`config.mk`:
```
export PLATFORM = asap7
export DESIGN_NAME = minisys_io_responder
export DESIGN_NICKNAME = d
export VERILOG_FILES = /design/src/rtl/minisys_io_pkg.sv /design/src/rtl/minisys_io_timer.sv /design/src/rtl/minisys_io_responder.sv
export SDC_FILE = /design/constraint.sdc
export NUM_CORES = 1
export LEC_CHECK = 0
export ABC_CLOCK_PERIOD_IN_PS = 260
export BUFFER_PORTS_ARGS = -buffer_cell BUFx4_ASAP7_75t_R
export CAP_MARGIN = 40
export CORE_UTILIZATION = 50
export CORNER = BC
export CTS_CLUSTER_SIZE = 10
export DETAILED_ROUTE_END_ITERATION = 7
export PLACE_DENSITY_LB_ADDON = 0.05
export SLEW_MARGIN = 40
export SYNTH_ARGS = -nofsm -noshare
export SYNTH_HDL_FRONTEND = slang
export SYNTH_SLANG_ARGS = --single-unit
```
`constraint.sdc`:
```
# times in ps, capacitances in fF
create_clock -name clock -period 260 [get_ports clock]
set_clock_uncertainty 20 [all_clocks]
set_input_delay 26 -clock clock [delete_from_list [all_inputs] [get_ports clock]]
set_output_delay 26 -clock clock [all_outputs]
set_load 10 [all_outputs]
```
`src/rtl/minisys_io_pkg.sv`:
```
// Shared constants for the port-I/O window: register offsets, STATUS bit positions
// and the upper-address match used by the control decoder.
package minisys_io_pkg;

  localparam logic [21:0] IO_WINDOW_HI = 22'h3FFFFF;

  localparam logic [9:0] IO_TCTRL = 10'h020;
  localparam logic [9:0] IO_TLOAD = 10'h024;
  localparam logic [9:0] IO_LEDLO = 10'h060;
  localparam logic [9:0] IO_LEDHI = 10'h062;
  localparam logic [9:0] IO_SWLO  = 10'h070;
  localparam logic [9:0] IO_SWHI  = 10'h072;

  localparam int unsigned ST_DONE   = 0;
  localparam int unsigned ST_EN     = 1;
  localparam int unsigned ST_RELOAD = 2;

  function automatic logic io_mapped(input logic [9:0] addr);
    case (addr)
      IO_TCTRL, IO_TLOAD, IO_LEDLO, IO_LEDHI, IO_SWLO, IO_SWHI: return 1'b1;
      default: return 1'b0;
    endcase
  endfunction

endpackage

```
`src/rtl/minisys_io_timer.sv`:
```
// Prescaled 16-bit down-timer with one-shot/reload modes and a sticky DONE flag.
module minisys_io_timer
  import minisys_io_pkg::*;
#(
  parameter int unsigned DATA_W   = 16,
  parameter int unsigned PRESCALE = 1000
) (
  input  logic              clock,
  input  logic              reset,
  input  logic              ctrl_we,
  input  logic              load_we,
  input  logic [DATA_W-1:0] wdata,
  input  logic              status_rd,
  output logic [DATA_W-1:0] count,
  output logic [DATA_W-1:0] status
);

  localparam int unsigned PS_W = (PRESCALE > 1) ? $clog2(PRESCALE) : 1;
  localparam logic [PS_W-1:0] PS_MAX = PS_W'(PRESCALE - 1);

  logic [PS_W-1:0]   presc;
  logic [DATA_W-1:0] load;
  logic              en;
  logic              reload;
  logic              done;
  logic              tick;
  logic              expire;

  always_comb begin
    tick   = en && (presc == PS_MAX) && (count != '0);
    expire = tick && (count == DATA_W'(1));
    status = '0;
    status[ST_DONE]   = done;
    status[ST_EN]     = en;
    status[ST_RELOAD] = reload;
  end

  // Register writes are applied last so they override tick effects on the same edge;
  // DONE is not touched by writes, so an expiry still sets it.
  always_ff @(posedge clock) begin
    if (reset) begin
      presc  <= '0;
      load   <= '0;
      count  <= '0;
      en     <= 1'b0;
      reload <= 1'b0;
      done   <= 1'b0;
    end else begin
      if (en) presc <= (presc == PS_MAX) ? '0 : presc + 1'b1;
      if (tick) count <= expire ? (reload ? load : '0) : count - 1'b1;
      if (expire && !reload) en <= 1'b0;
      if (expire) done <= 1'b1;
      else if (status_rd) done <= 1'b0;
      if (ctrl_we) begin
        en     <= wdata[0];
        reload <= wdata[1];
        presc  <= '0;
      end
      if (load_we) begin
        load  <= wdata;
        count <= wdata;
        presc <= '0;
      end
    end
  end

endmodule

```
`src/rtl/minisys_io_responder.sv`:
```
// Peripheral side of the CPU port-I/O path: address decode, LED registers,
// switch synchroniser, timer and the zero-latency read mux.
module minisys_io_responder
  import minisys_io_pkg::*;
#(
  parameter int unsigned DATA_W      = 16,
  parameter int unsigned PRESCALE    = 1000,
  parameter int unsigned SYNC_STAGES = 2
) (
  input  logic              clock,
  input  logic              reset,
  input  logic              IORead,
  input  logic              IOWrite,
  input  logic [9:0]        io_addr,
  input  logic [DATA_W-1:0] io_wdata,
  output logic [DATA_W-1:0] io_rdata,
  output logic              io_err,
  input  logic [23:0]       switch_in,
  output logic [23:0]       led_out,
  output logic              timer_irq
);

  logic [15:0]       ledlo;
  logic [7:0]        ledhi;
  logic [23:0]       sync_q [SYNC_STAGES];
  logic [23:0]       sw_sync;
  logic              wr;
  logic              rd;
  logic [DATA_W-1:0] t_count;
  logic [DATA_W-1:0] t_status;

  // A simultaneous read+write is handled purely as a write.
  always_comb begin
    wr      = IOWrite;
    rd      = IORead && !IOWrite;
    sw_sync = sync_q[SYNC_STAGES-1];
    led_out = {ledhi, ledlo};
    timer_irq = t_status[ST_DONE];
  end

  minisys_io_timer #(
    .DATA_W  (DATA_W),
    .PRESCALE(PRESCALE)
  ) u_timer (
    .clock    (clock),
    .reset    (reset),
    .ctrl_we  (wr && (io_addr == IO_TCTRL)),
    .load_we  (wr && (io_addr == IO_TLOAD)),
    .wdata    (io_wdata),
    .status_rd(rd && (io_addr == IO_TCTRL)),
    .count    (t_count),
    .status   (t_status)
  );

  always_ff @(posedge clock) begin
    if (reset) begin
      ledlo  <= '0;
      ledhi  <= '0;
      io_err <= 1'b0;
    end else begin
      if (wr && (io_addr == IO_LEDLO)) ledlo <= io_wdata[15:0];
      if (wr && (io_addr == IO_LEDHI)) ledhi <= io_wdata[7:0];
      io_err <= (IORead || IOWrite) && !io_mapped(io_addr);
    end
  end

  always_ff @(posedge clock) begin
    if (reset) begin
      for (int unsigned i = 0; i < SYNC_STAGES; i++) sync_q[i] <= '0;
    end else begin
      sync_q[0] <= switch_in;
      for (int unsigned i = 1; i < SYNC_STAGES; i++) sync_q[i] <= sync_q[i-1];
    end
  end

  always_comb begin
    io_rdata = '0;
    if (rd) begin
      case (io_addr)
        IO_LEDLO: io_rdata = DATA_W'(ledlo);
        IO_LEDHI: io_rdata = DATA_W'(ledhi);
        IO_SWLO:  io_rdata = DATA_W'(sw_sync[15:0]);
        IO_SWHI:  io_rdata = DATA_W'(sw_sync[23:16]);
        IO_TCTRL: io_rdata = t_status;
        IO_TLOAD: io_rdata = t_count;
        default:  io_rdata = '0;
      endcase
    end
  end

endmodule

```
# --- After elaboration in Yosys (flattened, before gate mapping) ---
# Memory sizes are Yosys's and may differ from the RTL's.
# Cells that the tools add are included.
totals:
  input_bits: 54
  reg_bits: 70
  ramBits: 48
  out_inout_bits: 42
  n_memories: 1
op_classes:
  n_bitwise: 2
  n_eq_ne: 8
  n_reduce_logical: 21
  muxes: 18
  addsub: 2
memory_table:
  columns: ["name", "depth", "width", "rd", "rd_clocked_by_memory_dff", "wr", "line_no", "rtl"]
  rows:
  - ["sync_q", 2, 24, 2, 0, 2, "minisys_io_responder.sv:25", "logic [23:0] sync_q [SYNC_STAGES];"]
op_table:
  columns: ["op", "n"]
  rows:
  - ["case mux 16 bit (6 select lines)", 1]
  - ["2-to-1 mux 16 bit", 5]
  - ["2-to-1 mux 24 bit", 2]
  - ["equality test 10 x 7 -> 1 bit, second input constant", 4]
  - ["equality test 10 x 6 -> 1 bit, second input constant", 2]
  - ["equality test 16 x 1 -> 1 bit, second input constant", 1]
  - ["nonzero test 16 bit", 1]
  - ["subtractor 16 x 1 -> 16 bit, second input constant", 1]
  - ["logical AND 1 bit", 11]
  - ["adder 10 x 1 -> 10 bit, second input constant", 1]
  - ["equality test 10 bit, second input constant", 1]
  - ["2-to-1 mux 10 bit", 1]
  - ["2-to-1 mux 1 bit", 9]
  - ["nonzero test 2 bit", 3]
  - ["OR reduction 6 bit", 1]
  - ["logical NOT 1 bit", 3]
  - ["OR reduction 3 bit", 1]
  - ["OR 1 bit", 2]
  - ["logical OR 1 bit", 1]

# --- Longest topological paths before layout ---
# Gate-level depths: netlist (run 1).
depth:
  ltp_word: 7
  ltp_mapped: 9
  depth_no_buf: 5

# --- Modules after synthesis ---
# From an unflattened synthesis (run 1), not the netlist that was laid out.
hier_totals:
  cells_unflattened: 660
  area_unflattened_um2: 85.672
by_module_without_submodules:
  columns: ["mod", "cells_each", "instances", "area_per_inst_um2"]
  rows:
  - ["minisys_io_responder", 348, 1, 46.962]
  - ["minisys_io_timer", 312, 1, 38.710]

# --- Worst setup path before layout (run 1) ---
# Ideal clock, no wire load.
synth_timing:
  path_kind: "in2out"
  start: "in io_addr[3]"
  end: "out io_rdata[2]"
  path_slack_ps: 9.0
  path_stages: 7
  arrival_ps: 205.0
  cell_sequence: "OR5x1 BUFx3 OR5x1 BUFx6f BUFx2 OAI22x1 OA31x2"
synth_between:
  elab_chain_len: 3
  elab_cells_between_ends: 8
  classes_between: "eq/ne (6); mux (2)"
synth_rtl:
  columns: ["item", "line_no", "rtl"]
  rows:
  - ["start: declaration", "minisys_io_responder.sv:14", "input logic [9:0] io_addr,"]
  - ["equality test 10 x 6 -> 1 bit / equality test 10 x 7 -> 1 bit (equally long branches)", "minisys_io_responder.sv:79", "case (io_addr)"]
  - ["case mux 16 bit (6 select lines) (*)", "minisys_io_responder.sv:79", null]
  - ["2-to-1 mux 16 bit (*)", "minisys_io_responder.sv:78", "if (rd) begin"]
  - ["end: declaration", "minisys_io_responder.sv:16", "output logic [DATA_W-1:0] io_rdata,"]
# Every way passes the cells marked *; elsewhere a longest branch is shown, timed or not.

# --- Worst setup path after layout (run 1) ---
layout_timing:
  start: "in io_addr[8]"
  end: "out io_rdata[9]"
# The elaborated chain is that of the path after synthesis.

==> tab_implementation.tex, run 1 <==
\begin{tabular}{lr}
\hline
Metric & Value \\
\hline
\multicolumn{2}{l}{\textbf{Critical path}} \\
Worst endpoint data arrival time & 209 ps \\
Peak per-stage delay on the critical path & 42 ps \\
Type of the setup path with the least slack & in -> out \\
Critical path's top delay family & simple AND/OR/NAND/NOR gates \\
Register-to-Register Setup Slack & 13 ps \\
Critical Path End Type & primary output \\
Most used cell, CP & BUFx4\_ASAP7\_75t\_R \\
Highest net fanout along the worst path & 16 \\
CP Launch Type & input port \\
Source of the worst register-to-register timing path & u\_timer.presc[2] \\
Depth of the most critical reg-to-reg path & 6 \\
Cells traversed along the worst timing path & BUFx4, OR5x1, BUFx3, OR2x4, OA222x2, NOR2x1, BUFx4 \\
Data required time at the worst endpoint & 214 ps \\
Buffers plus inverters on the worst setup path & 3 \\
Critical R2R Capture & u\_timer.en \\
Critical path's slowest cell & OR5x1\_ASAP7\_75t\_R \\
\multicolumn{2}{l}{\textbf{Floorplan}} \\
Die Ht & 14.8 um \\
Std-Cell Core Area & 162 sq um \\
Effective utilization at floorplan & 50.7\% \\
Die width & 14.8 um \\
Floorplan die area & 220 sq um \\
IO Pins & 96 \\
Number of placement rows & 47 \\
\multicolumn{2}{l}{\textbf{Synth}} \\
Ys flop type & DFFHQNx1\_ASAP7\_75t\_R \\
Syn\_area\_per\_cell & 0.137 sq um \\
Area share of the largest cell type after synthesis & 41.8\% \\
Sequential-to-total area share from yosys stat & 41.8\% \\
Library cell with the largest summed area after synthesis & DFFHQNx1\_ASAP7\_75t\_R \\
Share of flip-flops with an asynchronous set or reset after synthesis & 0\% \\
Top area cells in the synthesized netlist & DFFHQNx1\_ASAP7\_75t\_R (42\%), OA211x2\_ASAP7\_75t\_R (6.2\%), NAND2x1\_ASAP7\_75t\_R (4.8\%) \\
Number of synthesis warnings & 1 \\
Post-Syn Area & 82.3 sq um \\
Mapped Nets & 653 \\
Number of synthesized register bits & 118 \\
Distinct cell type count after synthesis & 33 \\
Post-synthesis instance total & 599 \\
\multicolumn{2}{l}{\textbf{Min path}} \\
Capture endpoint of the worst hold path & u\_timer.reload \\
Worst Hold Depth & 4 \\
Path category of the worst min-delay check & in -> reg \\
Min-delay src & io\_addr[2] \\
\multicolumn{2}{l}{\textbf{GRT}} \\
First-pass GRT wire length & 3.20 mm \\
Pin count of the biggest net entering global routing & 44 \\
GR Overflow Total & 0 \\
Vias in the first global route & 6,539 \\
GRT Overall Usage & 11.4\% \\
\multicolumn{2}{l}{\textbf{Timing}} \\
Maximum clock frequency & 3.92 GHz \\
Worst slew margin relative to its limit & 69.1\% \\
Count of pins over their slew limit & 0 \\
Number of hold violations in the final report & 0 \\
Final worst path period need & 255 ps \\
Transition time at the pin with the least slew margin & 98.8 ps \\
Crit share post-route & 98.0\% \\
Setup violations, final & 0 \\
RSZ-0062 raised after global routing & no \\
\multicolumn{2}{l}{\textbf{Drt}} \\
Total number of vias & 6,732 \\
Initial DRT Pass Iterations & 4 \\
Routed wire length per instance & 2.06 um \\
Violation count after the first detailed-routing iteration & 164 \\
Overall routed net length & 2.03 mm \\
Number of nets with antenna violations after routing & 0 \\
Via-to-Cell Ratio & 6.83 \\
Post-route DRC & 0 \\
\multicolumn{2}{l}{\textbf{Cells and area}} \\
Share of cells above drive strength 1 & 53.4\% \\
Antenna Diode Count & 0 \\
Final net count & 933 \\
Area Growth Syn to Fin & 38.6\% \\
Count of non-filler cells in the finished layout & 986 \\
Final Instance Area & 114 sq um \\
\multicolumn{2}{l}{\textbf{CTS}} \\
Skew-Pair Late Insertion Delay & 62 ps \\
Clock transition at the registers of the reported paths & 12 ps \\
Clock buffer depth & 2 \\
CTS sink count & 118 \\
TritonCTS clock tree & done \\
Clock buffers created by TritonCTS & 17 \\
Clock root buffer & BUFx4\_ASAP7\_75t\_R \\
Clock H-tree levels & 4 \\
\multicolumn{2}{l}{\textbf{Pwr}} \\
Maximum resistive drop on vdd & 6.48 mV \\
Fraction of power consumed by the clock network & 54.8\% \\
Post-layout total power & 1.85 mW \\
Switching power summed over all nets & 0.372 mW \\
Internal Dissipation & 1.48 mW \\
Cell Pwr Density & 16,200 mW/mm\^{}2 \\
Leakage power of the design & 78.0 nW \\
Share of total power consumed by net switching & 20.1\% \\
Comb pwr share & 7.2\% \\
Seq pwr share & 38.0\% \\
\multicolumn{2}{l}{\textbf{Place}} \\
Number of input and output port buffers inserted & 95 \\
Last weighted congestion value of the routability-driven placer & 0.592 \\
Instance area after placement & 95.1 sq um \\
Post-DP HPWL & 1.40 mm \\
Number of placed instances with taps included & 786 \\
\multicolumn{2}{l}{\textbf{Status}} \\
Outcome & finished clean \\
\multicolumn{2}{l}{\textbf{Job}} \\
Number of violations of the max-capacitance limit & 0 \\
\hline
\end{tabular}
power groups by stage:
| stage | clock network, mW | logic [mW] | registers [mW] |
|---|---|---|---|
| floorplan | 0 | 0.0387 | 0.722 |
| global placement | 0 | 0.0789 | 0.723 |
| detailed placement | 0 | 0.0794 | 0.723 |
| CTS | 1.02 | 0.129 | 0.703 |
| global route | 1.04 | 0.137 | 0.703 |
| finish | 1.01 | 0.132 | 0.703 |
worst max-delay path by stage:
stage | depth (start not counted) | startpoint | to | slack, ps
final | 7 | io_addr[8] | io_rdata[9] | 5
after detailed placement | 7 | io_addr[3] | io_rdata[9] | -2
after CTS | 7 | io_addr[3] | io_rdata[2] | 4
after floorplan | 7 | io_addr[3] | io_rdata[2] | 9
after global routing | 7 | io_addr[8] | io_rdata[2] | 0.4
after global placement | 7 | io_addr[3] | io_rdata[15] | -0.9
metrics by stage:
step / setup TNS (ps) / hold slack, ps / util (%) / setup slack [ps]
CTS: 0 / -4.55 / 70.0 / 3.82
finish: 0 / 2.16 / 70.2 / 5.12
global placement: -1.71 / 13.0 / 58.5 / -0.899
floorplan: 0 / 8.15 / - / 8.98
detailed placement: -5.14 / 13.1 / 58.5 / -2.44
global route: 0 / 0.322 / 70.2 / 0.358
final cells by class:
type	count	area [sq um]
Clock buffer	27	6.28
Fill cell	790	48.4
Inverter	59	2.60
Clock inverter	5	0.408
Sequential cell	118	34.4
Timing Repair Buffer	301	25.7
Tap cell	94	2.74
Multi-Input combinational cell	382	41.9
cells in the mapped netlist (11+ instances only):
library cell,n
AND3x1_ASAP7_75t_R,29
OR5x1_ASAP7_75t_R,11
NAND2x1_ASAP7_75t_R,45
AOI21x1_ASAP7_75t_R,13
OA21x2_ASAP7_75t_R,15
AND4x1_ASAP7_75t_R,17
OR3x1_ASAP7_75t_R,18
OAI22x1_ASAP7_75t_R,23
DFFHQNx1_ASAP7_75t_R,118
AND2x2_ASAP7_75t_R,39
BUFx2_ASAP7_75t_R,32
OR2x2_ASAP7_75t_R,12
NOR2x1_ASAP7_75t_R,44
OA211x2_ASAP7_75t_R,44
INVx1_ASAP7_75t_R,59
cells by family (layout without fill, tap and decap cells):
group / Yosys count / count (layout) / share of synthesized area [%]
simple gates: 233 / 233 / 26.2
compound gates: 134 / 134 / 21.7
flops: 118 / 118 / 41.8
buf+inv: 99 / 392 / 7.25
xor+xnor: 15 / 15 / 2.92
sequential cells by signal, indices dropped and copies added (netlist names):
| register | count |
|---|---|
| u_timer.done | 1 |
| u_timer.load | 16 |
| ledlo | 16 |
| u_timer.reload | 1 |
| sync_q | 48 |
| io_err | 1 |
| u_timer.en | 1 |
| ledhi | 8 |
| u_timer.presc | 10 |
| u_timer.count | 16 |
timing repair:
| action | CTS | global route |
|---|---|---|
| hold endpoints to repair | 108 | 3 |
| gates resized for setup | 1 | 0 |
| hold buffers | 164 | 3 |
| setup endpoints to repair | 4 | 10 |
| setup buffers | 0 | 1 |
| pin swaps | 1 | 1 |
tightest hold or removal path, delay by kind of cell:
family / cells / cell delay, ps
buffers and inverters: 1 / 17
AO/OA/AOI/OAI: 1 / 22
AND/OR/NAND/NOR: 2 / 29
routing by layer:
layer,wire length [um],GRT usage (%)
M5,69,3.67
M6,0,0
M2,754,23.9
M4,169,3.47
M3,1030,24.0
M7,0,0
cell usage in the layout, fill, tap and decap left out, types with 10 or more instances in the layout:
cell type and instances:
BUFx10_ASAP7_75t_R 16, NOR2x1_ASAP7_75t_R 44, NAND2x1_ASAP7_75t_R 45, OR5x1_ASAP7_75t_R 11, DFFHQNx1_ASAP7_75t_R 118, BUFx3_ASAP7_75t_R 32
INVx1_ASAP7_75t_R 58, AND3x1_ASAP7_75t_R 29, BUFx2_ASAP7_75t_R 169, AND2x2_ASAP7_75t_R 39, AOI21x1_ASAP7_75t_R 13, BUFx4_ASAP7_75t_R 96
OAI22x1_ASAP7_75t_R 23, OR3x1_ASAP7_75t_R 18, OR2x2_ASAP7_75t_R 11, AND4x1_ASAP7_75t_R 17, OA21x2_ASAP7_75t_R 15, XNOR2x2_ASAP7_75t_R 10
OA211x2_ASAP7_75t_R 44
(Power assumes the default switching activity.)
==> inputs of run 2 (changes only) <==
--- a/config.mk
+++ b/config.mk
@@ -16,4 +16,6 @@
 export SLEW_MARGIN = 40
 export SYNTH_ARGS = -nofsm -noshare
 export SYNTH_HDL_FRONTEND = slang
+export SYNTH_HIERARCHICAL = 1
+export SYNTH_MINIMUM_KEEP_SIZE = 0
 export SYNTH_SLANG_ARGS = --single-unit
==> tab_implementation.tex, run 2 <==
\begin{tabular}{lr}
\hline
Metric & Value \\
\hline
\multicolumn{2}{l}{\textbf{Status}} \\
Outcome & finished clean \\
\multicolumn{2}{l}{\textbf{Drt}} \\
Violation count after the first detailed-routing iteration & 161 \\
Routed wire length per instance & 2.17 um \\
Number of nets with antenna violations after routing & 0 \\
Total number of vias & 7,234 \\
Initial DRT Pass Iterations & 4 \\
Detail Route M4 WL & 233 um \\
Max Used Layer & M5 \\
Overall routed net length & 2.26 mm \\
Routed wire length on M3 & 1.16 mm \\
Post-route DRC & 0 \\
M2 wire length & 813 um \\
Via-to-Cell Ratio & 6.96 \\
\multicolumn{2}{l}{\textbf{Critical path}} \\
Origin of the worst setup path & u\_timer/count[0] \\
Worst endpoint data arrival time & 208 ps \\
Critical Path End Type & primary output \\
Most used cell, CP & AO32x1\_ASAP7\_75t\_R \\
Cells traversed along the worst timing path & INVx2, AO22x1, AO32x1, AO32x1, BUFx4f \\
Critical path's top delay family & compound AO/OA/AOI/OAI gates \\
Critical path's slowest cell & DFFHQNx2\_ASAP7\_75t\_R \\
Critical R2R Capture & u\_timer/count[15] \\
CP Launch Type & flip-flop \\
Type of the setup path with the least slack & reg -> out \\
Register-to-Register Setup Slack & 11 ps \\
Worst setup path endpoint & io\_rdata[0] \\
Depth of the most critical reg-to-reg path & 7 \\
Path length in cells of the critical path & 5 \\
Source of the worst register-to-register timing path & u\_timer/count[0] \\
Highest net fanout along the worst path & 4 \\
Data required time at the worst endpoint & 214 ps \\
Peak per-stage delay on the critical path & 45 ps \\
Buffers plus inverters on the worst setup path & 2 \\
\multicolumn{2}{l}{\textbf{Timing}} \\
Worst slack on hold paths & 2.42 ps \\
Count of pins over their slew limit & 0 \\
Maximum clock frequency & 3.93 GHz \\
Number of hold violations in the final report & 0 \\
RSZ-0062 raised after global routing & yes \\
Setup violations, final & 0 \\
Crit share post-route & 97.8\% \\
Setup ws final & 5.77 ps \\
Worst slew margin relative to its limit & 63.8\% \\
Transition time at the pin with the least slew margin & 116 ps \\
Final worst path period need & 254 ps \\
\multicolumn{2}{l}{\textbf{Cells and area}} \\
Register with the most flip-flops & sync\_q \\
Final Instance Area & 117 sq um \\
Antenna Diode Count & 0 \\
Max reg flops & 48 \\
Most used cells in the layout excluding fill and tap cells & BUFx2\_ASAP7\_75t\_R (168), DFFHQNx1\_ASAP7\_75t\_R (116), BUFx4\_ASAP7\_75t\_R (92), INVx1\_ASAP7\_75t\_R (80), OA21x2\_ASAP7\_75t\_R (49) \\
Most common library cell in the layout ignoring fill and taps & BUFx2\_ASAP7\_75t\_R \\
Share of cells above drive strength 1 & 55.5\% \\
Area Growth Syn to Fin & 36.1\% \\
Final net count & 984 \\
Number of fill cells in the layout & 812 \\
\multicolumn{2}{l}{\textbf{Synth}} \\
Most instantiated library cell after synthesis & DFFHQNx1\_ASAP7\_75t\_R \\
Area share of the largest cell type after synthesis & 40.2\% \\
Share of flip-flops with an asynchronous set or reset after synthesis & 0\% \\
Number of synthesized register bits & 118 \\
Library cell with the largest summed area after synthesis & DFFHQNx1\_ASAP7\_75t\_R \\
Number of synthesis warnings & 33 \\
Sequential-to-total area share from yosys stat & 40.2\% \\
Syn\_area\_per\_cell & 0.130 sq um \\
Cell types with the highest counts after synthesis & DFFHQNx1\_ASAP7\_75t\_R (118), INVx1\_ASAP7\_75t\_R (86), BUFx2\_ASAP7\_75t\_R (49), OA21x2\_ASAP7\_75t\_R (49) \\
Post-Syn Area & 85.7 sq um \\
Post-synthesis instance total & 660 \\
Ys flop type & DFFHQNx1\_ASAP7\_75t\_R \\
Distinct cell type count after synthesis & 46 \\
Top area cells in the synthesized netlist & DFFHQNx1\_ASAP7\_75t\_R (40\%), OA21x2\_ASAP7\_75t\_R (5.8\%), OA211x2\_ASAP7\_75t\_R (5.7\%) \\
\multicolumn{2}{l}{\textbf{Pwr}} \\
Cell Pwr Density & 15,300 mW/mm\^{}2 \\
Share of total power consumed by net switching & 23.9\% \\
Seq pwr share & 39.3\% \\
Maximum resistive drop on vdd & 5.88 mV \\
Fraction of power consumed by the clock network & 52.2\% \\
Post-layout total power & 1.79 mW \\
Switching power summed over all nets & 0.426 mW \\
Internal Dissipation & 1.36 mW \\
Comb pwr share & 8.5\% \\
Leakage power of the design & 80.4 nW \\
\multicolumn{2}{l}{\textbf{Floorplan}} \\
Die Ht & 15.1 um \\
Die width & 15.1 um \\
IO Pins & 96 \\
Number of placement rows & 48 \\
Effective utilization at floorplan & 50.8\% \\
Floorplan die area & 228 sq um \\
Std-Cell Core Area & 169 sq um \\
\multicolumn{2}{l}{\textbf{CTS}} \\
Clock transition at the registers of the reported paths & 12 ps \\
Clock buffer depth & 2 \\
Clock buffers created by TritonCTS & 17 \\
CTS sink count & 118 \\
TritonCTS clock tree & done \\
Clock H-tree levels & 4 \\
Clock root buffer & BUFx4\_ASAP7\_75t\_R \\
Skew-Pair Late Insertion Delay & 62 ps \\
\multicolumn{2}{l}{\textbf{Place}} \\
Pre-CTS WS & 11.1 ps \\
Instance area after placement & 96.6 sq um \\
Post-DP HPWL & 1.49 mm \\
Number of input and output port buffers inserted & 95 \\
Last weighted congestion value of the routability-driven placer & 0.608 \\
\multicolumn{2}{l}{\textbf{GRT}} \\
GRT Overall Usage & 12.1\% \\
GR Overflow Total & 0 \\
Vias in the first global route & 6,806 \\
Pin count of the biggest net entering global routing & 38 \\
First-pass GRT wire length & 3.44 mm \\
\multicolumn{2}{l}{\textbf{Min path}} \\
Path category of the worst min-delay check & in -> reg \\
\multicolumn{2}{l}{\textbf{Job}} \\
Number of violations of the max-capacitance limit & 0 \\
\hline
\end{tabular}
-- run 2: power by group through the flow --
stage | sequential [mW] | combinational [mW] | clock, mW
after floorplan | 0.721 | 0.0615 | 0
after global placement | 0.722 | 0.0990 | 0
after detailed placement | 0.722 | 0.0997 | 0
after CTS | 0.702 | 0.149 | 0.934
after global routing | 0.701 | 0.158 | 0.956
final | 0.701 | 0.153 | 0.931
-- run 2: metrics by stage --
step | std cells | TNS [ps] | util [%]
after global routing | 1039 | -0.864 | 69.1
after CTS | 1033 | 0 | 68.8
after global placement | 832 | 0 | 57.3
final | 1039 | 0 | 69.1
after floorplan | 672 | 0 | -
after detailed placement | 832 | 0 | 57.3
-- run 2: worst min path at each step --
| stage | cells past startpoint | end | from | slack (ps) |
|---|---|---|---|---|
| floorplan | 1 | sync_q[0][0] | switch_in[0] | 8 |
| global placement | 1 | sync_q[0][45] | sync_q[0][21] | 13 |
| detailed placement | 1 | sync_q[0][35] | sync_q[0][11] | 13 |
| CTS | 4 | u_timer/count[0] | io_wdata[0] | 0.2 |
| global route | 4 | u_timer/count[0] | io_wdata[0] | 0.004 |
| finish | 4 | u_timer/count[0] | io_wdata[0] | 2 |
-- run 2: logic make-up after synthesis --
logic type,synth area share (%)
AOI/OAI and AO/OA,25.3
xor gates and xnor gates,1.89
buffers and inverters,9.75
DFF,40.2
other,0.0511
and+or+nand+nor,22.9
-- run 2: per-layer routing --
metal	track usage, %	up-vias
M1	-	2814
M2	26.2	3882
M3	25.9	482
M4	3.78	56
M5	2.70	0
M6	0	0
M7	0	-
-- run 2: repair_timing --
| action | 4_1_cts | 5_1_grt |
|---|---|---|
| setup buffers | 3 | 5 |
| gates resized for setup | 7 | 7 |
| endpoints found under the setup margin | 5 | 7 |
| hold endpoints to repair | 108 | 2 |
| cloned | 0 | 0 |
| pin swaps | 0 | 0 |
| hold buffers | 166 | 2 |
-- run 2: cell type report --
class	count	area (sq um)	area share (%)
Clock buffer	22	4.94	4.24
Inverter	87	3.91	3.35
Clock inverter	10	1.97	1.69
Tap cell	96	2.80	2.40
Tie cell	13	0.569	0.488
Sequential cell	118	34.4	29.5
Timing Repair Buffer	296	25.1	21.5
Multi-Input combinational cell	397	42.9	36.8
-- run 2: worst min-delay path, stage by stage --
cell and delay (ps):
BUFx2_ASAP7_75t_R 11, BUFx4_ASAP7_75t_R 19, OA21x2_ASAP7_75t_R 16, OA211x2_ASAP7_75t_R 21
==> inputs of run 3 (changes only) <==
--- a/config.mk
+++ b/config.mk
@@ -5,8 +5,8 @@
 export SDC_FILE = /design/constraint.sdc
 export NUM_CORES = 1
 export LEC_CHECK = 0
-export ABC_CLOCK_PERIOD_IN_PS = 260
-export BUFFER_PORTS_ARGS = -buffer_cell BUFx4_ASAP7_75t_R
+export ABC_CLOCK_PERIOD_IN_PS = 300
+export BUFFER_PORTS_ARGS = -buffer_cell BUFx3_ASAP7_75t_R
 export CAP_MARGIN = 40
 export CORE_UTILIZATION = 50
 export CORNER = BC
==> constraint.sdc (replaced) <==
# times in ps, capacitances in fF
create_clock -name clock -period 300 [get_ports clock]
set_clock_uncertainty 20 [all_clocks]
set_input_delay 30 -clock clock [delete_from_list [all_inputs] [get_ports clock]]
set_output_delay 30 -clock clock [all_outputs]
set_load 10 [all_outputs]
==> tab_implementation.tex, run 3 (synthesis results as in run 2) <==
\begin{tabular}{lr}
\hline
Metric & Value \\
\hline
\multicolumn{2}{l}{\textbf{GRT}} \\
Pin count of the biggest net entering global routing & 38 \\
Vias in the first global route & 6,855 \\
GR Overflow Total & 0 \\
GRT Overall Usage & 11.8\% \\
First-pass GRT wire length & 3.38 mm \\
\multicolumn{2}{l}{\textbf{Timing}} \\
Maximum clock frequency & 3.59 GHz \\
Worst slack on hold paths & 5.41 ps \\
Count of pins over their slew limit & 0 \\
Number of hold violations in the final report & 0 \\
Setup violations, final & 0 \\
Worst slew margin relative to its limit & 62.5\% \\
Setup total negative slack & 0 ps \\
Crit share post-route & 92.8\% \\
Final worst path period need & 278 ps \\
Transition time at the pin with the least slew margin & 120 ps \\
RSZ-0062 raised after global routing & no \\
\multicolumn{2}{l}{\textbf{Cells and area}} \\
Number of fill cells in the layout & 835 \\
Area Growth Syn to Fin & 30.3\% \\
Multi-input gate area & 42.9 sq um \\
Most used cells in the layout excluding fill and tap cells & BUFx2\_ASAP7\_75t\_R (168), DFFHQNx1\_ASAP7\_75t\_R (118), BUFx3\_ASAP7\_75t\_R (106), INVx1\_ASAP7\_75t\_R (86), OA21x2\_ASAP7\_75t\_R (49) \\
Register Area & 34.4 sq um \\
Final net count & 963 \\
Share of cells above drive strength 1 & 53.6\% \\
Max reg flops & 48 \\
Most common library cell in the layout ignoring fill and taps & BUFx2\_ASAP7\_75t\_R \\
Antenna Diode Count & 0 \\
Register with the most flip-flops & sync\_q \\
\multicolumn{2}{l}{\textbf{Drt}} \\
Initial DRT Pass Iterations & 4 \\
Number of nets with antenna violations after routing & 0 \\
Violation count after the first detailed-routing iteration & 256 \\
Routed wire length per instance & 2.15 um \\
Post-route DRC & 0 \\
Overall routed net length & 2.19 mm \\
Via-to-Cell Ratio & 6.98 \\
Total number of vias & 7,102 \\
\multicolumn{2}{l}{\textbf{CTS}} \\
Post-CTS resize count & 0 \\
Clock root buffer & BUFx4\_ASAP7\_75t\_R \\
CTS sink count & 118 \\
TritonCTS clock tree & done \\
Clock buffer depth & 2 \\
Clock H-tree levels & 4 \\
Buffer count from post-CTS setup fixing & 0 \\
Clock buffers created by TritonCTS & 17 \\
Clock transition at the registers of the reported paths & 12 ps \\
Skew-Pair Late Insertion Delay & 62 ps \\
\multicolumn{2}{l}{\textbf{Floorplan}} \\
Die width & 15.1 um \\
Die Ht & 15.1 um \\
IO Pins & 96 \\
Effective utilization at floorplan & 50.8\% \\
Std-Cell Core Area & 169 sq um \\
Floorplan die area & 228 sq um \\
Number of placement rows & 48 \\
\multicolumn{2}{l}{\textbf{Critical path}} \\
Type of the setup path with the least slack & reg -> out \\
CP Launch Type & flip-flop \\
Highest net fanout along the worst path & 6 \\
Worst endpoint data arrival time & 228 ps \\
Data required time at the worst endpoint & 250 ps \\
Critical Path End Type & primary output \\
\multicolumn{2}{l}{\textbf{Place}} \\
Last weighted congestion value of the routability-driven placer & 0.595 \\
Post-DP HPWL & 1.45 mm \\
Number of input and output port buffers inserted & 95 \\
\multicolumn{2}{l}{\textbf{Pwr}} \\
Leakage power of the design & 74.9 nW \\
Maximum resistive drop on vdd & 5.02 mV \\
Cell Pwr Density & 12,500 mW/mm\^{}2 \\
\multicolumn{2}{l}{\textbf{Job}} \\
Number of violations of the max-capacitance limit & 0 \\
\multicolumn{2}{l}{\textbf{Min path}} \\
Path category of the worst min-delay check & in -> reg \\
\multicolumn{2}{l}{\textbf{Status}} \\
Outcome & finished clean \\
\hline
\end{tabular}
run 3: cell count changes in the layout (fill, tap and decap cells not counted), moves of 2 or more:
| cell | before | now |
|---|---|---|
| INVx3_ASAP7_75t_R | 1 | 5 |
| INVx1_ASAP7_75t_R | 80 | 86 |
| DFFHQNx1_ASAP7_75t_R | 116 | 118 |
| BUFx4_ASAP7_75t_R | 92 | 1 |
| CKINVDCx6p67_ASAP7_75t_R | 2 | 0 |
| BUFx24_ASAP7_75t_R | 2 | 0 |
| INVx2_ASAP7_75t_R | 7 | 1 |
| BUFx4f_ASAP7_75t_R | 2 | 0 |
| BUFx12_ASAP7_75t_R | 3 | 0 |
| BUFx3_ASAP7_75t_R | 30 | 106 |
| DFFHQNx2_ASAP7_75t_R | 2 | 0 |
| BUFx6f_ASAP7_75t_R | 5 | 1 |
run 3: final cells by class:
class	instances	area share (%)
clock inverter	15	1.88
tie	13	0.510
multi-input combinational	397	38.4
inverter	87	3.42
sequential	118	30.8
timing repair buffer	275	19.4
clock buffer	17	3.02
tap	96	2.51
run 3: repair_timing:
item	in CTS	in global routing
hold endpoints to repair	106	0
endpoints found under the setup margin	0	0
hold buffers	168	0
run 3: report_power, final:
group | total, mW | internal (mW) | switching (mW)
sequential | 0.608 | 0.603 | 0.00500
combinational | 0.127 | 0.0705 | 0.0560
clock | 0.656 | 0.351 | 0.304
total | 1.39 | 1.02 | 0.365
run 3: stage by stage:
step                instance area [sq um]  total power [mW]  instances  setup slack, ps  util [%]
finish                                112              1.39       1018             21.7      66.2
global route                          112              1.42       1018             13.8      66.2
CTS                                   112              1.39       1018             20.7      66.2
detailed placement                   93.9             0.706        818             19.3      55.7
global placement                     93.9             0.706        818             21.9      55.7
floorplan                            86.2             0.678        672             44.0         -
run 3: metal layers:
metal  wire, um  vias to the layer above  global-route usage, %
M1            -                     2774                      -
M2          792                     3809                   25.6
M3         1110                      444                   24.8
M4          211                       75                   3.64
M5           73                        0                   3.30
M6            0                        0                      0
M7            0                        -                      0
run 3: critical path: stages (launching register included):
cell	delay, ps
DFFHQNx1_ASAP7_75t_R	54
INVx1_ASAP7_75t_R	17
AND2x2_ASAP7_75t_R	18
AO21x1_ASAP7_75t_R	16
AO32x1_ASAP7_75t_R	23
OA21x2_ASAP7_75t_R	17
BUFx3_ASAP7_75t_R	20
run 3: final timing paths:
check / startpoint / endpoint / slack, ps / cells past startpoint
min reg2reg: sync_q[0][19] / sync_q[0][43] / 11 / 1
max reg2reg: u_timer/count[5] / u_timer/count[4] / 41 / 5
max: u_timer/count[14] / io_rdata[14] / 22 / 6
min: switch_in[14] / sync_q[0][14] / 5 / 6
